[src/rtl/mem_stage_if.sv]
// mem_stage_if: req/ack data-memory bus between the memory stage and data memory.
interface mem_stage_if;
    logic        mem_req;
    logic        mem_we;
    logic [31:0] mem_addr;
    logic [31:0] mem_wdata;
    logic [3:0]  mem_be;
    logic        mem_ack;
    logic [31:0] mem_rdata;
    modport master (output mem_req, mem_we, mem_addr, mem_wdata, mem_be, input mem_ack, mem_rdata);
    modport slave  (input mem_req, mem_we, mem_addr, mem_wdata, mem_be, output mem_ack, mem_rdata);
endinterface

[src/rtl/mem_stage.sv]
// mem_stage: pipeline memory stage; word/byte loads and stores over a req/ack bus,
// stalls the front end while an access is outstanding, resolves branches.
module mem_stage #(
    parameter int TIMEOUT = 16
) (
    input  logic               clk,
    input  logic               reset,
    input  logic [31:0]        address_in,
    input  logic [31:0]        next_pc_in,
    input  logic               ALU_zero_in,
    input  logic [31:0]        data_in,
    input  logic [5:0]         control_in,
    input  logic [4:0]         rgD_index_in,
    mem_stage_if.master        mem,
    output logic               stall,
    output logic               branch_taken,
    output logic [31:0]        branch_target,
    output logic [31:0]        wb_data,
    output logic [4:0]         wb_rd,
    output logic               wb_reg_write,
    output logic               mem_error
);
    typedef enum logic [1:0] {IDLE, BUSY, DONE} state_t;
    state_t      r_state, w_next;
    logic [7:0]  r_cnt;
    logic [31:0] r_addr, r_wdata, r_load;
    logic [3:0]  r_be;
    logic        r_we, r_err;
    logic        w_mem_op, w_misaligned, w_timeout;
    logic [7:0]  w_byte;
    logic [31:0] w_rdata_fmt;

    assign w_mem_op     = control_in[0] | control_in[1];
    assign w_misaligned = ~control_in[2] & (address_in[1:0] != 2'b00);
    assign w_timeout    = ~mem.mem_ack & (r_cnt == 8'(TIMEOUT - 1));
    // EX/M is frozen while stalled, so the live address still selects the load lane
    assign w_byte       = mem.mem_rdata[{address_in[1:0], 3'b000} +: 8];
    assign w_rdata_fmt  = control_in[2] ? {{24{w_byte[7]}}, w_byte} : mem.mem_rdata;

    always_ff @(posedge clk or posedge reset) begin
        if (reset) r_state <= IDLE;
        else       r_state <= w_next;
    end

    always_comb begin
        w_next = (r_state == IDLE) ? (w_mem_op ? (w_misaligned ? DONE : BUSY) : IDLE) :
                 (r_state == BUSY) ? ((mem.mem_ack | w_timeout) ? DONE : BUSY) : IDLE;
    end

    always_ff @(posedge clk or posedge reset) begin
        if (reset) begin
            r_cnt   <= '0;
            r_addr  <= '0;
            r_wdata <= '0;
            r_load  <= '0;
            r_be    <= '0;
            r_we    <= 1'b0;
            r_err   <= 1'b0;
        end else begin
            if (r_state == IDLE && w_mem_op) begin
                if (w_misaligned) begin
                    r_err  <= 1'b1;
                    r_load <= '0;
                end else begin
                    r_addr  <= {address_in[31:2], 2'b00};
                    r_we    <= control_in[1];
                    r_be    <= control_in[2] ? 4'b0001 << address_in[1:0] : 4'hF;
                    r_wdata <= control_in[2] ? {4{data_in[7:0]}} : data_in;
                    r_cnt   <= '0;
                end
            end
            if (r_state == BUSY) begin
                if (mem.mem_ack) r_load <= w_rdata_fmt;
                else if (w_timeout) begin
                    r_err  <= 1'b1;
                    r_load <= '0;
                end else r_cnt <= r_cnt + 8'd1;
            end
        end
    end

    always_comb begin
        stall        = (r_state == BUSY) | ((r_state == IDLE) & w_mem_op);
        wb_reg_write = control_in[4] & ~stall;
        wb_data      = (control_in[0] & control_in[5]) ? r_load : address_in;
    end

    assign mem.mem_req    = (r_state == BUSY);
    assign mem.mem_we     = r_we;
    assign mem.mem_addr   = r_addr;
    assign mem.mem_wdata  = r_wdata;
    assign mem.mem_be     = r_be;
    assign mem_error      = r_err;
    assign branch_taken   = control_in[3] & ALU_zero_in;
    assign branch_target  = next_pc_in;
    assign wb_rd          = rgD_index_in;
endmodule
[src/flat_wrapper.sv]
// flat-port wrapper written by rule: the top's interface ports become plain ports
module mem_stage_flat 
#(
    parameter int TIMEOUT = 16
)
  (clk, reset, address_in, next_pc_in, ALU_zero_in, data_in, control_in, rgD_index_in, stall, branch_taken, branch_target, wb_data, wb_rd, wb_reg_write, mem_error, mem_mem_req, mem_mem_we, mem_mem_addr, mem_mem_wdata, mem_mem_be, mem_mem_ack, mem_mem_rdata);
  mem_stage_if mem_i ();
  input  logic clk;
  input  logic reset;
  input  logic [31:0] address_in;
  input  logic [31:0] next_pc_in;
  input  logic ALU_zero_in;
  input  logic [31:0] data_in;
  input  logic [5:0] control_in;
  input  logic [4:0] rgD_index_in;
  output logic stall;
  output logic branch_taken;
  output logic [31:0] branch_target;
  output logic [31:0] wb_data;
  output logic [4:0] wb_rd;
  output logic wb_reg_write;
  output logic mem_error;
  output wire logic [$bits(mem_i.mem_req)-1:0] mem_mem_req;
  output wire logic [$bits(mem_i.mem_we)-1:0] mem_mem_we;
  output wire logic [$bits(mem_i.mem_addr)-1:0] mem_mem_addr;
  output wire logic [$bits(mem_i.mem_wdata)-1:0] mem_mem_wdata;
  output wire logic [$bits(mem_i.mem_be)-1:0] mem_mem_be;
  input wire logic [$bits(mem_i.mem_ack)-1:0] mem_mem_ack;
  input wire logic [$bits(mem_i.mem_rdata)-1:0] mem_mem_rdata;
  assign mem_mem_req = mem_i.mem_req;
  assign mem_mem_we = mem_i.mem_we;
  assign mem_mem_addr = mem_i.mem_addr;
  assign mem_mem_wdata = mem_i.mem_wdata;
  assign mem_mem_be = mem_i.mem_be;
  assign mem_i.mem_ack = mem_mem_ack;
  assign mem_i.mem_rdata = mem_mem_rdata;
  mem_stage #(.TIMEOUT(TIMEOUT)) u_core (.clk(clk), .reset(reset), .address_in(address_in), .next_pc_in(next_pc_in), .ALU_zero_in(ALU_zero_in), .data_in(data_in), .control_in(control_in), .rgD_index_in(rgD_index_in), .mem(mem_i), .stall(stall), .branch_taken(branch_taken), .branch_target(branch_target), .wb_data(wb_data), .wb_rd(wb_rd), .wb_reg_write(wb_reg_write), .mem_error(mem_error));
endmodule
[config.mk]
export PLATFORM = asap7
export DESIGN_NAME = mem_stage_flat
export DESIGN_NICKNAME = d
export VERILOG_FILES = /design/src/rtl/mem_stage_if.sv /design/src/rtl/mem_stage.sv /design/src/flat_wrapper.sv
export SDC_FILE = /design/constraint.sdc
export NUM_CORES = 1
export LEC_CHECK = 0
export BUFFER_PORTS_ARGS = -buffer_cell BUFx4_ASAP7_75t_R
export CAP_MARGIN = 5
export CORE_MARGIN = 2
export CORE_UTILIZATION = 30
export CORNER = WC
export DETAILED_ROUTE_END_ITERATION = 8
export PLACE_DENSITY_LB_ADDON = 0.12
export SLEW_MARGIN = 5
export SYNTH_ARGS = -nofsm -noshare
export SYNTH_HDL_FRONTEND = slang
export SYNTH_SLANG_ARGS = --single-unit
[constraint.sdc]
# times in ps, capacitances in fF
create_clock -name clk -period 890 [get_ports clk]
set_input_delay 178 -clock clk [delete_from_list [all_inputs] [get_ports clk]]
set_output_delay 178 -clock clk [all_outputs]
set_load 5 [all_outputs]
# Yosys cells after proc, flatten, opt, wreduce, memory -nomap -nowiden
# Cells that the tools add are included.
classes:
  addsub: 1
  multipliers: 0
  div: 0
  order_cmp: 0
  eq_ne: 2
  shifts: 2
  muxes: 24
  bitwise: 13
  reduce_logical: 4
ops:
  columns: ["op", "count"]
  rows:
  - ["two-way mux 32 bit", 8]
  - ["two-way mux 8 bit", 5]
  - ["indexed part select 32 x 6 -> 8 bit", 1]
  - ["two-way mux 2 bit", 5]
  - ["adder 8 x 1 -> 8 bit, second input constant", 1]
  - ["== test 8 x 4 -> 1 bit, second input constant", 1]
  - ["bitwise AND 1 bit", 6]
  - ["two-way mux 1 bit", 5]
  - ["two-way mux 4 bit", 1]
  - ["inverter 1 bit", 4]
  - ["left shift 1 x 2 -> 4 bit, first input constant", 1]
  - ["bitwise OR 1 bit", 3]
  - ["== test 2 x 1 -> 1 bit, second input constant", 1]
  - ["zero test 2 bit", 1]
  - ["AND reduction 2 bit", 1]
  - ["nonzero test 2 bit", 1]
  - ["logical AND 1 bit", 1]
word_totals:
  regBits: 110
  latchBits: 0
  mem_bits_rw: 0
  romBits: 0
  in_bits: 143
  output_inout_bits: 143
  word_cells: 54
  n_memories: 0

# Longest topological paths before layout
# Gate-level depths: netlist of the first run.
depth:
  ltp_word: 7
  depth_mapped: 7

# Worst setup path before layout of the first run
# No wires, ideal clock.
synth_path:
  path_kind: "input port to output port"
  startpoint: "input control_in[0]"
  endpoint: "output wb_data[10]"
  arrival_time_ps: 394.8
  required_time_ps: 712.0
  setup_slack_ps: 317.2
  stages: 4
  path_buffers: 1
  cell_sequence: "NAND2x1 > BUFx2 > NOR2x1 > AO21x1"
synth_between:
  elab_chain_cells: 2
synth_lines:
  columns: ["element", "line_no", "text"]
  rows:
  - ["start: declaration", "flat_wrapper.sv:14", "input logic [5:0] control_in;"]
  - ["bitwise AND 1 bit", "mem_stage.sv:85", "wb_data = (control_in[0] & control_in[5]) ? r_load : address_in;"]
  - ["two-way mux 32 bit", "mem_stage.sv:85", null]
  - ["end: declaration", "flat_wrapper.sv:19", "output logic [31:0] wb_data;"]
# Every way passes these cells.

# Worst setup path after layout of the first run
layout_path:
  startpoint: "input control_in[0]"
  endpoint: "output wb_data[9]"
# Same word-level chain as after synthesis.

==> results by group, run 1 <==
Status
  • Status: completed

Power and ir drop
  • Leakage: 1160 nW
  • PD cells: 4980 nW/um^2
  • Peak supply drop: ~800 uV
  • Power Total: between 0.5 and 0.6 mW

Route
  • Routed vias/inst: a little under 7
  • Routed length per instance: approximately 2.8 um
  • Violation count after the first detailed-route iteration: 236
  • Post-route ant nets: 0
  • Residual DRC: 0
  • Routed WL: 3.02 mm
  • TritonRoute pass-1 iters: 4
  • Vias: 7353

Clocking
  • Total clock sinks: 110
  • Worst-Skew Late Latency: 99 ps
  • Clock root cell: BUFx4
  • CTS Buffer Depth: 2
  • Hold bufs inserted after CTS: 0
  • CTS-repair resized insts: 0
  • Setup repair bufs after CTS: 0
  • Clock-pin slew on the worst setup and hold paths: 46 ps
  • CTS tree: built
  • H-tree Lvls: 3
  • Cts bufs inserted: 9

GRT
  • Largest net degree at the start of global routing: 75
  • Gr usage total: 0.0740
  • Vias in the first global route: 6736
  • Global-route wire length before repair: between 4 and 5 mm
  • Global route overflow: 0

Placement
  • Placed Cells: 1057
  • Routability cong.: 0.548
  • # port buffers: approximately 210
  • Worst slack, placed: roughly 200 ps
  • Area after DPL: 117 sq um
  • Post-DP HPWL: 2.29 mm

Critical path
  • Buf/Inv on CP: 3
  • Beginning of the critical path: control_in[0]
  • Worst setup SP type: primary input
  • Reg2reg start: u_core.r_state[0]$_DFF_PP0_
  • Crit Path Max Fanout: 40
  • Critical-path top delay cell: BUFx6f
  • CP required: 712 ps
  • Cell repeated most along the worst path: BUFx4
  • Cell breakdown of the critical path: BUFx4 -> NAND2x1 -> BUFx6f -> NOR2x1 -> AO21x1 -> BUFx4
  • Setup crit end kind: primary output
  • Cell family with most CP delay: buffers and inverters
  • Crit path DAT: 522 ps
  • Critical path type: primary input to primary output
  • Crit-path max cell delay: 72 ps

Yosys
  • Ys flop type: DFFASRHQNx1
  • Synth top area share: 0.433
  • Async S/R FF share, synth: 1.00
  • Synth Register Bits: 110
  • Count leader, synth: INVx1
  • Sequential element share of the synthesized area: 0.433
  • Post-synth top area cell: DFFASRHQNx1
  • Post-Syn Area: 96.2 sq um
  • Syn_area_per_cell: 0.133 sq um
  • Ranking of synthesized cells by area: DFFASRHQNx1 (43%), INVx1 (6.3%), BUFx2 (6.2%), AO32x1 (5.2%), AO222x2 (4.5%)
  • Yosys warns: 1
  • Synth Instances: 725
  • Commonest cells in the synthesized netlist: INVx1 (138), DFFASRHQNx1 (110), BUFx2 (82), AO21x1 (44), AO32x1 (43)
  • Synth unique cells: 37

Cells and area
  • Fillers: 1616
  • Layout cell share with drive strength beyond 1: 0.425
  • Non-Filler Instances: 1073
  • Final instance area: around 120 sq um
  • ANT cells: 0
  • Total Nets Final: 1081
  • Core Util, Final: 0.379
  • Synth-to-Final Area Change: 23.3%

STA
  • Final slew viol count: 0
  • Slew at the pin with the worst max-slew slack: 262 ps
  • Final setup vio count: 0
  • Hold Vio Cnt, Final: 0
  • Fin Clk Skew: 7.11 ps
  • RSZ-0062 raised after global routing: no
  • Post-Route Setup TNS: 0 ps
  • WHS: 82.7 ps
  • Tmin final: about 700 ps
  • Final Cycle Share: 0.786
  • Final worst slack: 190 ps
  • Fmax: 1430 MHz
  • Worst relative slew slack: 0.182

Flow run
  • Max-cap violations: 0

Floorplanning
  • Starting Density: 0.308
  • # IOs: 286
  • Die ar.: 480 sq um
  • Row count: 65
  • Core area: 313 sq um
  • Die H: 21.9 um
  • Die W: ~22 um

Min path
  • HP Class: flop to flop
  • HP Start: u_core.mem.mem_wdata[21]$_DFFE_PP0P_
layout by cell type (no fill, tap or decap), drive strengths merged:
cell type and instances:
AO221 1, NOR2 37, OR3 5, OR2 41
OA211 27, TIELO 2, BUF 230, OAI21 3
AND2 15, NOR3 2, AOI21 24, OR4 2
OA21 41, OR5 3, TIEHI 110, AND3 8
AO22 1, AND4 1, AO222 25, DFFASRHQN 110
AO32 43, XNOR2 3, AO211 7, AO21 45
NAND2 12, OAI22 1, INV 143, AOI221 1
flip-flops by register name, indices dropped and copies added, names as in the netlist:
| register | count |
|---|---|
| u_core.mem.mem_wdata | 32 |
| u_core.r_load | 32 |
| u_core.mem.mem_addr | 30 |
| u_core.r_cnt | 8 |
| u_core.mem.mem_be | 4 |
| u_core.r_state | 2 |
| u_core.mem.mem_we | 1 |
| u_core.mem_error | 1 |
path summary, 6_finish.rpt:
check	slack (ps)	cells past startpoint	to
min	83	1	u_core.mem.mem_wdata[21]$_DFFE_PP0P_
min reg2reg	83	1	u_core.mem.mem_wdata[21]$_DFFE_PP0P_
max	190	6	wb_data[9]
max in group asynchronous	605	3	u_core.r_cnt[5]$_DFF_PP0_
max reg2reg	340	5	u_core.r_cnt[1]$_DFF_PP0_
min in group asynchronous	104	2	u_core.mem.mem_addr[6]$_DFFE_PP0P_
cell families (layout without fill, tap and decap cells):
family,count (synthesis),count (layout),share of synthesized area
AO/OA/AOI/OAI,219,219,0.271
XOR/XNOR,3,3,0.00500
buffers and inverters,265,373,0.169
flip-flops,110,110,0.433
other,2,112,0.000909
AND/OR/NAND/NOR,126,126,0.121
metal layers:
metal	global-route usage	wire, um	up-vias
M7	0	0	-
M1	-	-	2674
M5	0.0328	218	16
M3	0.125	1230	444
M2	0.162	1180	4035
M6	0.00243	9	0
M4	0.0461	387	184
power breakdown:
part           switching (mW)  internal [mW]
Sequential             0.0289          0.179
Clock                  0.0398         0.0232
Combinational           0.176          0.142
final cells by class:
| class | instances | area (sq um) | area share |
|---|---|---|---|
| tie | 112 | 4.90 | 0.0413 |
| timing repair buffer | 218 | 22.2 | 0.187 |
| sequential | 110 | 41.7 | 0.352 |
| multi-input combinational | 348 | 38.2 | 0.322 |
| clock inverter | 4 | 0.365 | 0.00307 |
| tap | 130 | 3.79 | 0.0320 |
| inverter | 139 | 6.14 | 0.0517 |
| clock buffer | 12 | 1.34 | 0.0113 |
No activity file was read; power rests on OpenSTA's default activity.
==> run 2, diff against run 1 <==
==> constraint.sdc (replaced) <==
# times in ps, capacitances in fF
create_clock -name clk -period 640 [get_ports clk]
set_input_delay 128 -clock clk [delete_from_list [all_inputs] [get_ports clk]]
set_output_delay 128 -clock clk [all_outputs]
set_load 5 [all_outputs]
==> run 2 against run 1 <==
  * Power grew 39%
  * First-iteration DRC count is 9.7% lower
  * Clock skew increased by 3.1 ps
  * Worst setup slack worse by 110 ps
  * Core utilization is 0.33 points higher
  * Global-route usage is 0.19 points lower
  * Largest cell class unchanged
  * Sequential power grew 38%
  * Critical path depth unchanged
  * Sequential share of layout area is 0.30 points lower
  * Sequential cell count unchanged
  * Clock power is 37% higher
  * Combinational power rose by 39%
==> results by group, run 2 (same netlist as run 1, synthesis figures left out) <==
Status
  • Status: completed

Power and ir drop
  • PD cells: 6850 nW/um^2 (+38%)
  • Leakage: 1170 nW (+0.76%)
  • Clock power share: 0.106 (about the same)
  • Flop pwr share: 0.352 (about the same)
  • Int Power: 0.479 mW (+39%)
  • Switching part of the total: 0.415 (+0.000518)
  • Peak supply drop: 1420 uV (+78%)
  • Gate power share: 0.543 (+0.003)
  • Power Total: 0.820 mW (+39%)
  • NetSw: 0.340 mW (+39%)

Clocking
  • Setup repair bufs after CTS: 0 (unchanged)
  • Worst-Skew Late Latency: 103 ps (+3 ps)
  • CTS tree: built
  • H-tree Lvls: 3 (unchanged)
  • CTS Buffer Depth: 2 (unchanged)
  • Total clock sinks: 110 (unchanged)
  • Clock-pin slew on the worst setup and hold paths: 51 ps (+5 ps)
  • Clock root cell: BUFx4
  • CTS-repair resized insts: 0 (unchanged)
  • Hold bufs inserted after CTS: 0 (unchanged)
  • Cts bufs inserted: 9 (unchanged)

Critical path
  • Cell family with most CP delay: buffers and inverters
  • Crit path DAT: 436 ps (-86 ps)
  • CP required: 512 ps (-200 ps)
  • Cell breakdown of the critical path: BUFx4 -> NAND2x1 -> BUFx3 -> NOR2x1 -> AO21x1 -> BUFx4
  • Crit-path max cell delay: 84 ps (+11 ps)
  • Buf/Inv on CP: 3 (unchanged)
  • Setup crit end kind: primary output
  • Critical-path top delay cell: BUFx3
  • Worst setup SP type: primary input
  • Cell repeated most along the worst path: BUFx4
  • Critical path type: primary input to primary output
  • Crit Path Max Fanout: 18 (-55%)

Cells and area
  • Fillers: 1668 (+3.2%)
  • Layout cell share with drive strength beyond 1: 0.431 (+0.00603)
  • Most frequent cells in the layout: BUFx4 (218), INVx1 (137), DFFASRHQNx1 (110), TIEHIx1 (110), AO21x1 (44)
  • Final instance area: 120 sq um (+0.87%)
  • Core Util, Final: 0.383 (+0.00331)
  • ANT cells: 0 (unchanged)
  • Total Nets Final: 1091 (+0.93%)
  • Commonest non-fill, non-tap cell in the layout: BUFx4
  • Synth-to-Final Area Change: 24.3%

STA
  • Fin Clk Skew: 10.3 ps (+3.14 ps)
  • Slew at the pin with the worst max-slew slack: 239 ps (-22.9 ps)
  • Hold Vio Cnt, Final: 0 (unchanged)
  • Tmin final: 564 ps
  • Final worst slack: 76.4 ps (-114 ps)
  • Final Cycle Share: 0.881
  • Final slew viol count: 0 (unchanged)
  • Final setup vio count: 0 (unchanged)
  • Fmax: 1770 MHz
  • RSZ-0062 raised after global routing: no
  • Worst relative slew slack: 0.254 (+0.0716)
  • Post-Route Setup TNS: 0 ps (unchanged)

Route
  • Vias: 7281 (-0.98%)
  • Residual DRC: 0 (unchanged)
  • Routed M3 length: 1.19 mm (-3.4%)
  • Violation count after the first detailed-route iteration: 213 (-9.7%)
  • Routed WL: 2.94 mm (-2.6%)
  • Post-route ant nets: 0 (unchanged)
  • TritonRoute pass-1 iters: 4 (unchanged)
  • WL M4: 382 um (-1.3%)
  • Routed length per instance: 2.72 um (-3.5%)
  • Wl on M2: 1.11 mm (-5.5%)
  • Routed vias/inst: 6.72 (-1.9%)

GRT
  • M3 Use GR: 0.121 (-0.00400)
  • Gr usage total: 0.0721 (-0.00193)
  • GR peak layer: M2
  • Vias in the first global route: 6653 (-1.2%)
  • Global route overflow: 0 (unchanged)
  • Global-route wire length before repair: 4.27 mm (-2.8%)
  • M4 Track Usage GR: 0.0470 (+0.000884)
  • Largest net degree at the start of global routing: 47 (-37%)
  • GR M2 Demand/Resource: 0.152 (-0.0107)

Placement
  • Area after DPL: 118 sq um (+0.57%)
  • Post-DP HPWL: 2.33 mm (+1.7%)
  • # port buffers: 209 (unchanged)
  • Worst slack, placed: 71.1 ps (-130 ps)
  • Routability cong.: 0.564 (+2.8%)

Floorplanning
  • Die W: 21.9 um (unchanged)
  • Die H: 21.9 um (unchanged)
  • Die ar.: 480 sq um (unchanged)
  • Row count: 65 (unchanged)
  • Starting Density: 0.308 (unchanged)
  • # IOs: 286 (unchanged)
  • Core area: 313 sq um (unchanged)

Flow run
  • Max-cap violations: 0 (unchanged)

Min path
  • HP Class: primary input to asynchronous set/reset pin
run 2: changes by cell type in the layout (fill, tap and decap cells not counted), sizes merged:
cell and delta:
BUF +10, CKINVDC +2, INV -2
run 2: area by class of cell:
| class | count | area (sq um) | share of cell area |
|---|---|---|---|
| Tap cell | 130 | 3.79 | 0.0317 |
| Clock buffer | 12 | 1.24 | 0.0104 |
| Clock inverter | 4 | 0.831 | 0.00695 |
| Multi-Input combinational cell | 348 | 38.2 | 0.319 |
| Sequential cell | 110 | 41.7 | 0.348 |
| Tie cell | 112 | 4.90 | 0.0409 |
| Timing Repair Buffer | 228 | 22.9 | 0.191 |
| Inverter | 139 | 6.15 | 0.0514 |
run 2: routing by layer:
layer | part of all wire | vias up
M1 | - | 2694
M2 | 0.38 | 3981
M3 | 0.40 | 396
M4 | 0.13 | 186
M5 | 0.082 | 24
M6 | 0.0058 | 0
M7 | 0 | -
run 2: worst register-to-register path, stage delays in order (launching register included):
cell and delay (ps):
DFFASRHQNx1 125, OA211x2 97, OA21x2 109, OA211x2 122, AOI21x1 21
run 2: worst paths after layout:
kind                                                       from                              endpoint  slack [ps]  depth (start not counted)
min reg2reg                u_core.mem.mem_wdata[19]$_DFFE_PP0P_  u_core.mem.mem_wdata[19]$_DFFE_PP0P_          82                          1
max reg2reg                         u_core.r_state[0]$_DFF_PP0_  u_core.mem.mem_wdata[16]$_DFFE_PP0P_         134                          4
max                                               control_in[0]                            wb_data[8]          76                          6
max in group asynchronous                                 reset   u_core.mem.mem_addr[24]$_DFFE_PP0P_         409                          3
min in group clk           u_core.mem.mem_wdata[19]$_DFFE_PP0P_  u_core.mem.mem_wdata[19]$_DFFE_PP0P_          82                          1
min                                                       reset    u_core.mem.mem_addr[3]$_DFFE_PP0P_          47                          2
run 2: power by group through the flow:
stage | Clock, mW | Combinational, mW | Sequential, mW
detailed placement | 0 | 0.452 | 0.295
global route | 0.0937 | 0.469 | 0.293
global placement | 0 | 0.452 | 0.295
CTS | 0.0903 | 0.453 | 0.290
finish | 0.0865 | 0.445 | 0.289
floorplan | 0 | 0.350 | 0.287
run 2: metrics by stage:
stage / cells / hold slack [ps]
detailed placement: 1067 / 83.5
global route: 1083 / 40.3
floorplan: 835 / 80.7
global placement: 1067 / 82.8
finish: 1083 / 47.5
CTS: 1083 / 48.9
==> run 3, diff against run 2 <==
==> constraint.sdc (replaced) <==
# times in ps, capacitances in fF
create_clock -name clk -period 655 [get_ports clk]
set_input_delay 131 -clock clk [delete_from_list [all_inputs] [get_ports clk]]
set_output_delay 131 -clock clk [all_outputs]
set_load 5 [all_outputs]
==> run 3 against run 2 <==
  * Die area stayed put
  * Highest routed layer unchanged
  * Sequential power is 2% lower
  * Critical endpoint is now wb_data[2]
  * Via count is 1.4% higher
  * Critical path type unchanged
  * Clock-buffer cell count stayed put
  * Sequential share of layout area hardly changed
==> results by group, run 3 (same netlist as run 1, synthesis figures left out) <==
GRT
  • Global route overflow: 0 (unchanged)
  • Gr usage total: 0.0734 (+0.00133)
  • Largest net degree at the start of global routing: 55 (+17%)
  • Global-route wire length before repair: 4.31 mm (+1.1%)
  • Vias in the first global route: 6545 (-1.6%)

Floorplanning
  • Row count: 65 (unchanged)
  • Die H: 21.9 um (unchanged)
  • Starting Density: 0.308 (unchanged)
  • Die W: 21.9 um (unchanged)
  • Die ar.: 480 sq um (unchanged)
  • # IOs: 286 (unchanged)
  • Core area: 313 sq um (unchanged)

STA
  • Hold Vio Cnt, Final: 0 (unchanged)
  • RSZ-0062 raised after global routing: no
  • Final slew viol count: 0 (unchanged)
  • Final Cycle Share: 0.830
  • Slew at the pin with the worst max-slew slack: 241 ps (+2.53 ps)
  • Post-Route Setup TNS: 0 ps (unchanged)
  • Fin Clk Skew: 7.63 ps (-2.63 ps)
  • Final setup vio count: 0 (unchanged)
  • Fmax: 1840 MHz
  • Tmin final: around 540 ps
  • Worst relative slew slack: 0.246 (-0.00789)

Clocking
  • Clock-pin slew on the worst setup and hold paths: 52 ps (about the same)
  • Worst-Skew Late Latency: 101 ps (-2 ps)
  • Setup repair bufs after CTS: 0 (unchanged)
  • CTS tree: built
  • Clock root cell: BUFx4
  • Hold bufs inserted after CTS: 0 (unchanged)
  • CTS-repair resized insts: 0 (unchanged)
  • CTS Buffer Depth: 2 (unchanged)
  • H-tree Lvls: 3 (unchanged)
  • Total clock sinks: 110 (unchanged)
  • Cts bufs inserted: 9 (unchanged)

Critical path
  • Crit path DAT: 413 ps (-23 ps)
  • Crit-path max cell delay: 66 ps (-17 ps)
  • Critical path type: primary input to primary output
  • Reg2reg start: u_core.r_state[0]$_DFF_PP0_
  • Reg2Reg Setup Slack: 160 ps (+26 ps)
  • Cell family with most CP delay: buffers and inverters
  • Cell breakdown of the critical path: BUFx4 -> NAND2x1 -> BUFx6f -> BUFx2 -> NOR2x1 -> AO21x1 -> BUFx4
  • Reg-to-Reg End: u_core.mem.mem_wdata[17]$_DFFE_PP0P_
  • Crit Path Max Fanout: 13 (-5)
  • Reg2reg path depth: 5 (+1)
  • Cell repeated most along the worst path: BUFx4
  • Setup crit end kind: primary output
  • CP required: 524 ps (+12 ps)
  • Critical-path top delay cell: BUFx2
  • Buf/Inv on CP: 4 (+1)
  • Beginning of the critical path: control_in[0]
  • Worst setup SP type: primary input

Cells and area
  • Non-Filler Instances: 1084 (+0.092%)
  • Most frequent cells in the layout: BUFx4 (218), INVx1 (137), DFFASRHQNx1 (110), TIEHIx1 (110), AO21x1 (44)
  • Commonest non-fill, non-tap cell in the layout: BUFx4
  • Core Util, Final: 0.383 (+0.000419)
  • Synth-to-Final Area Change: 24.5%
  • Final instance area: 120 sq um (+0.11%)
  • ANT cells: 0 (unchanged)
  • Fillers: 1662 (-0.36%)
  • Layout cell share with drive strength beyond 1: 0.432 (+0.000596)
  • Total Nets Final: 1092 (+0.092%)

Status
  • Status: completed

Route
  • Routed length per instance: 2.78 um (+2.4%)
  • Post-route ant nets: 0 (unchanged)
  • TritonRoute pass-1 iters: 5 (+1)
  • Violation count after the first detailed-route iteration: 241 (+13%)
  • Residual DRC: 0 (unchanged)
  • Routed WL: 3.02 mm (+2.4%)
  • Routed vias/inst: 6.81 (+1.3%)
  • Vias: 7381 (+1.4%)

Power and ir drop
  • Power Total: 0.803 mW (-2.1%)
  • PD cells: 6700 nW/um^2 (-2.2%)
  • Gate power share: 0.544 (about the same)
  • Int Power: 0.469 mW (-2.1%)
  • NetSw: 0.333 mW (-2.1%)
  • Clock power share: 0.105 (about the same)
  • Leakage: 1170 nW (+0.74%)
  • Peak supply drop: 1350 uV (-5.1%)
  • Switching part of the total: 0.415 (about the same)
  • Flop pwr share: 0.352 (about the same)

Placement
  • Post-DP HPWL: 2.34 mm (+0.24%)
  • Area after DPL: 118 sq um (+0.32%)
  • Routability cong.: 0.549 (-2.7%)
  • Placed Cells: 1068 (+0.094%)
  • # port buffers: 209 (unchanged)

Flow run
  • Max-cap violations: 0 (unchanged)

Min path
  • HP Class: primary input to asynchronous set/reset pin
[run 3: cell types whose count changed in the layout (fill, tap and decap cells not counted), sizes merged]
cell     change
CKINVDC      -1
INV          +1
BUF          +1
[run 3: cell type report]
| cell class | count | area, sq um | area share |
|---|---|---|---|
| multi-input cells | 348 | 38.2 | 0.319 |
| tie cells | 112 | 4.90 | 0.0409 |
| inverters | 139 | 6.14 | 0.0512 |
| flip-flops and latches | 110 | 41.7 | 0.348 |
| repair buffers | 229 | 23.3 | 0.194 |
| well taps | 130 | 3.79 | 0.0316 |
| clock buffers | 12 | 1.27 | 0.0106 |
| clock inverters | 4 | 0.554 | 0.00463 |
[run 3: worst max path at each step]
stage / to / slack, ps / cells past startpoint
5_1_grt: wb_data[2] / 92 / 7
3_5_place_dp: wb_data[2] / 107 / 7
2_1_floorplan: u_core.mem.mem_addr[10]$_DFFE_PP0P_ / 6 / 1
6_report: wb_data[2] / 111 / 7
3_3_place_gp: wb_data[2] / 110 / 7
4_1_cts: wb_data[2] / 105 / 7
[run 3: worst register-to-register path: stages (launching register included)]
cell and delay (ps):
DFFASRHQNx1 126, OA211x2 96, OA21x2 92, BUFx6f 66, OA211x2 65, AOI21x1 21
[run 3: metrics by stage]
stage               setup WS [ps]  hold WS (ps)
finish                        111          67.1
CTS                           105          77.5
global route                 92.3          67.7
global placement              110          82.9
detailed placement            107          83.5
floorplan                    5.57          80.7
[run 3: per-layer routing]
metal  up-vias  track usage  share of wire  wire [um]
M1        2696            -              -          -
M6           0      0.00243         0.0030          9
M3         447        0.127           0.41       1250
M4         182       0.0473           0.13        405
M7           -            0              0          0
M2        4038        0.157           0.38       1140
M5          18       0.0315          0.070        210
[run 3: power by group through the flow]
stage	logic (mW)	clock network (mW)	registers, mW
finish	0.436	0.0840	0.282
floorplan	0.342	0	0.281
CTS	0.444	0.0863	0.284
global route	0.460	0.0909	0.287
detailed placement	0.443	0	0.289
global placement	0.443	0	0.288
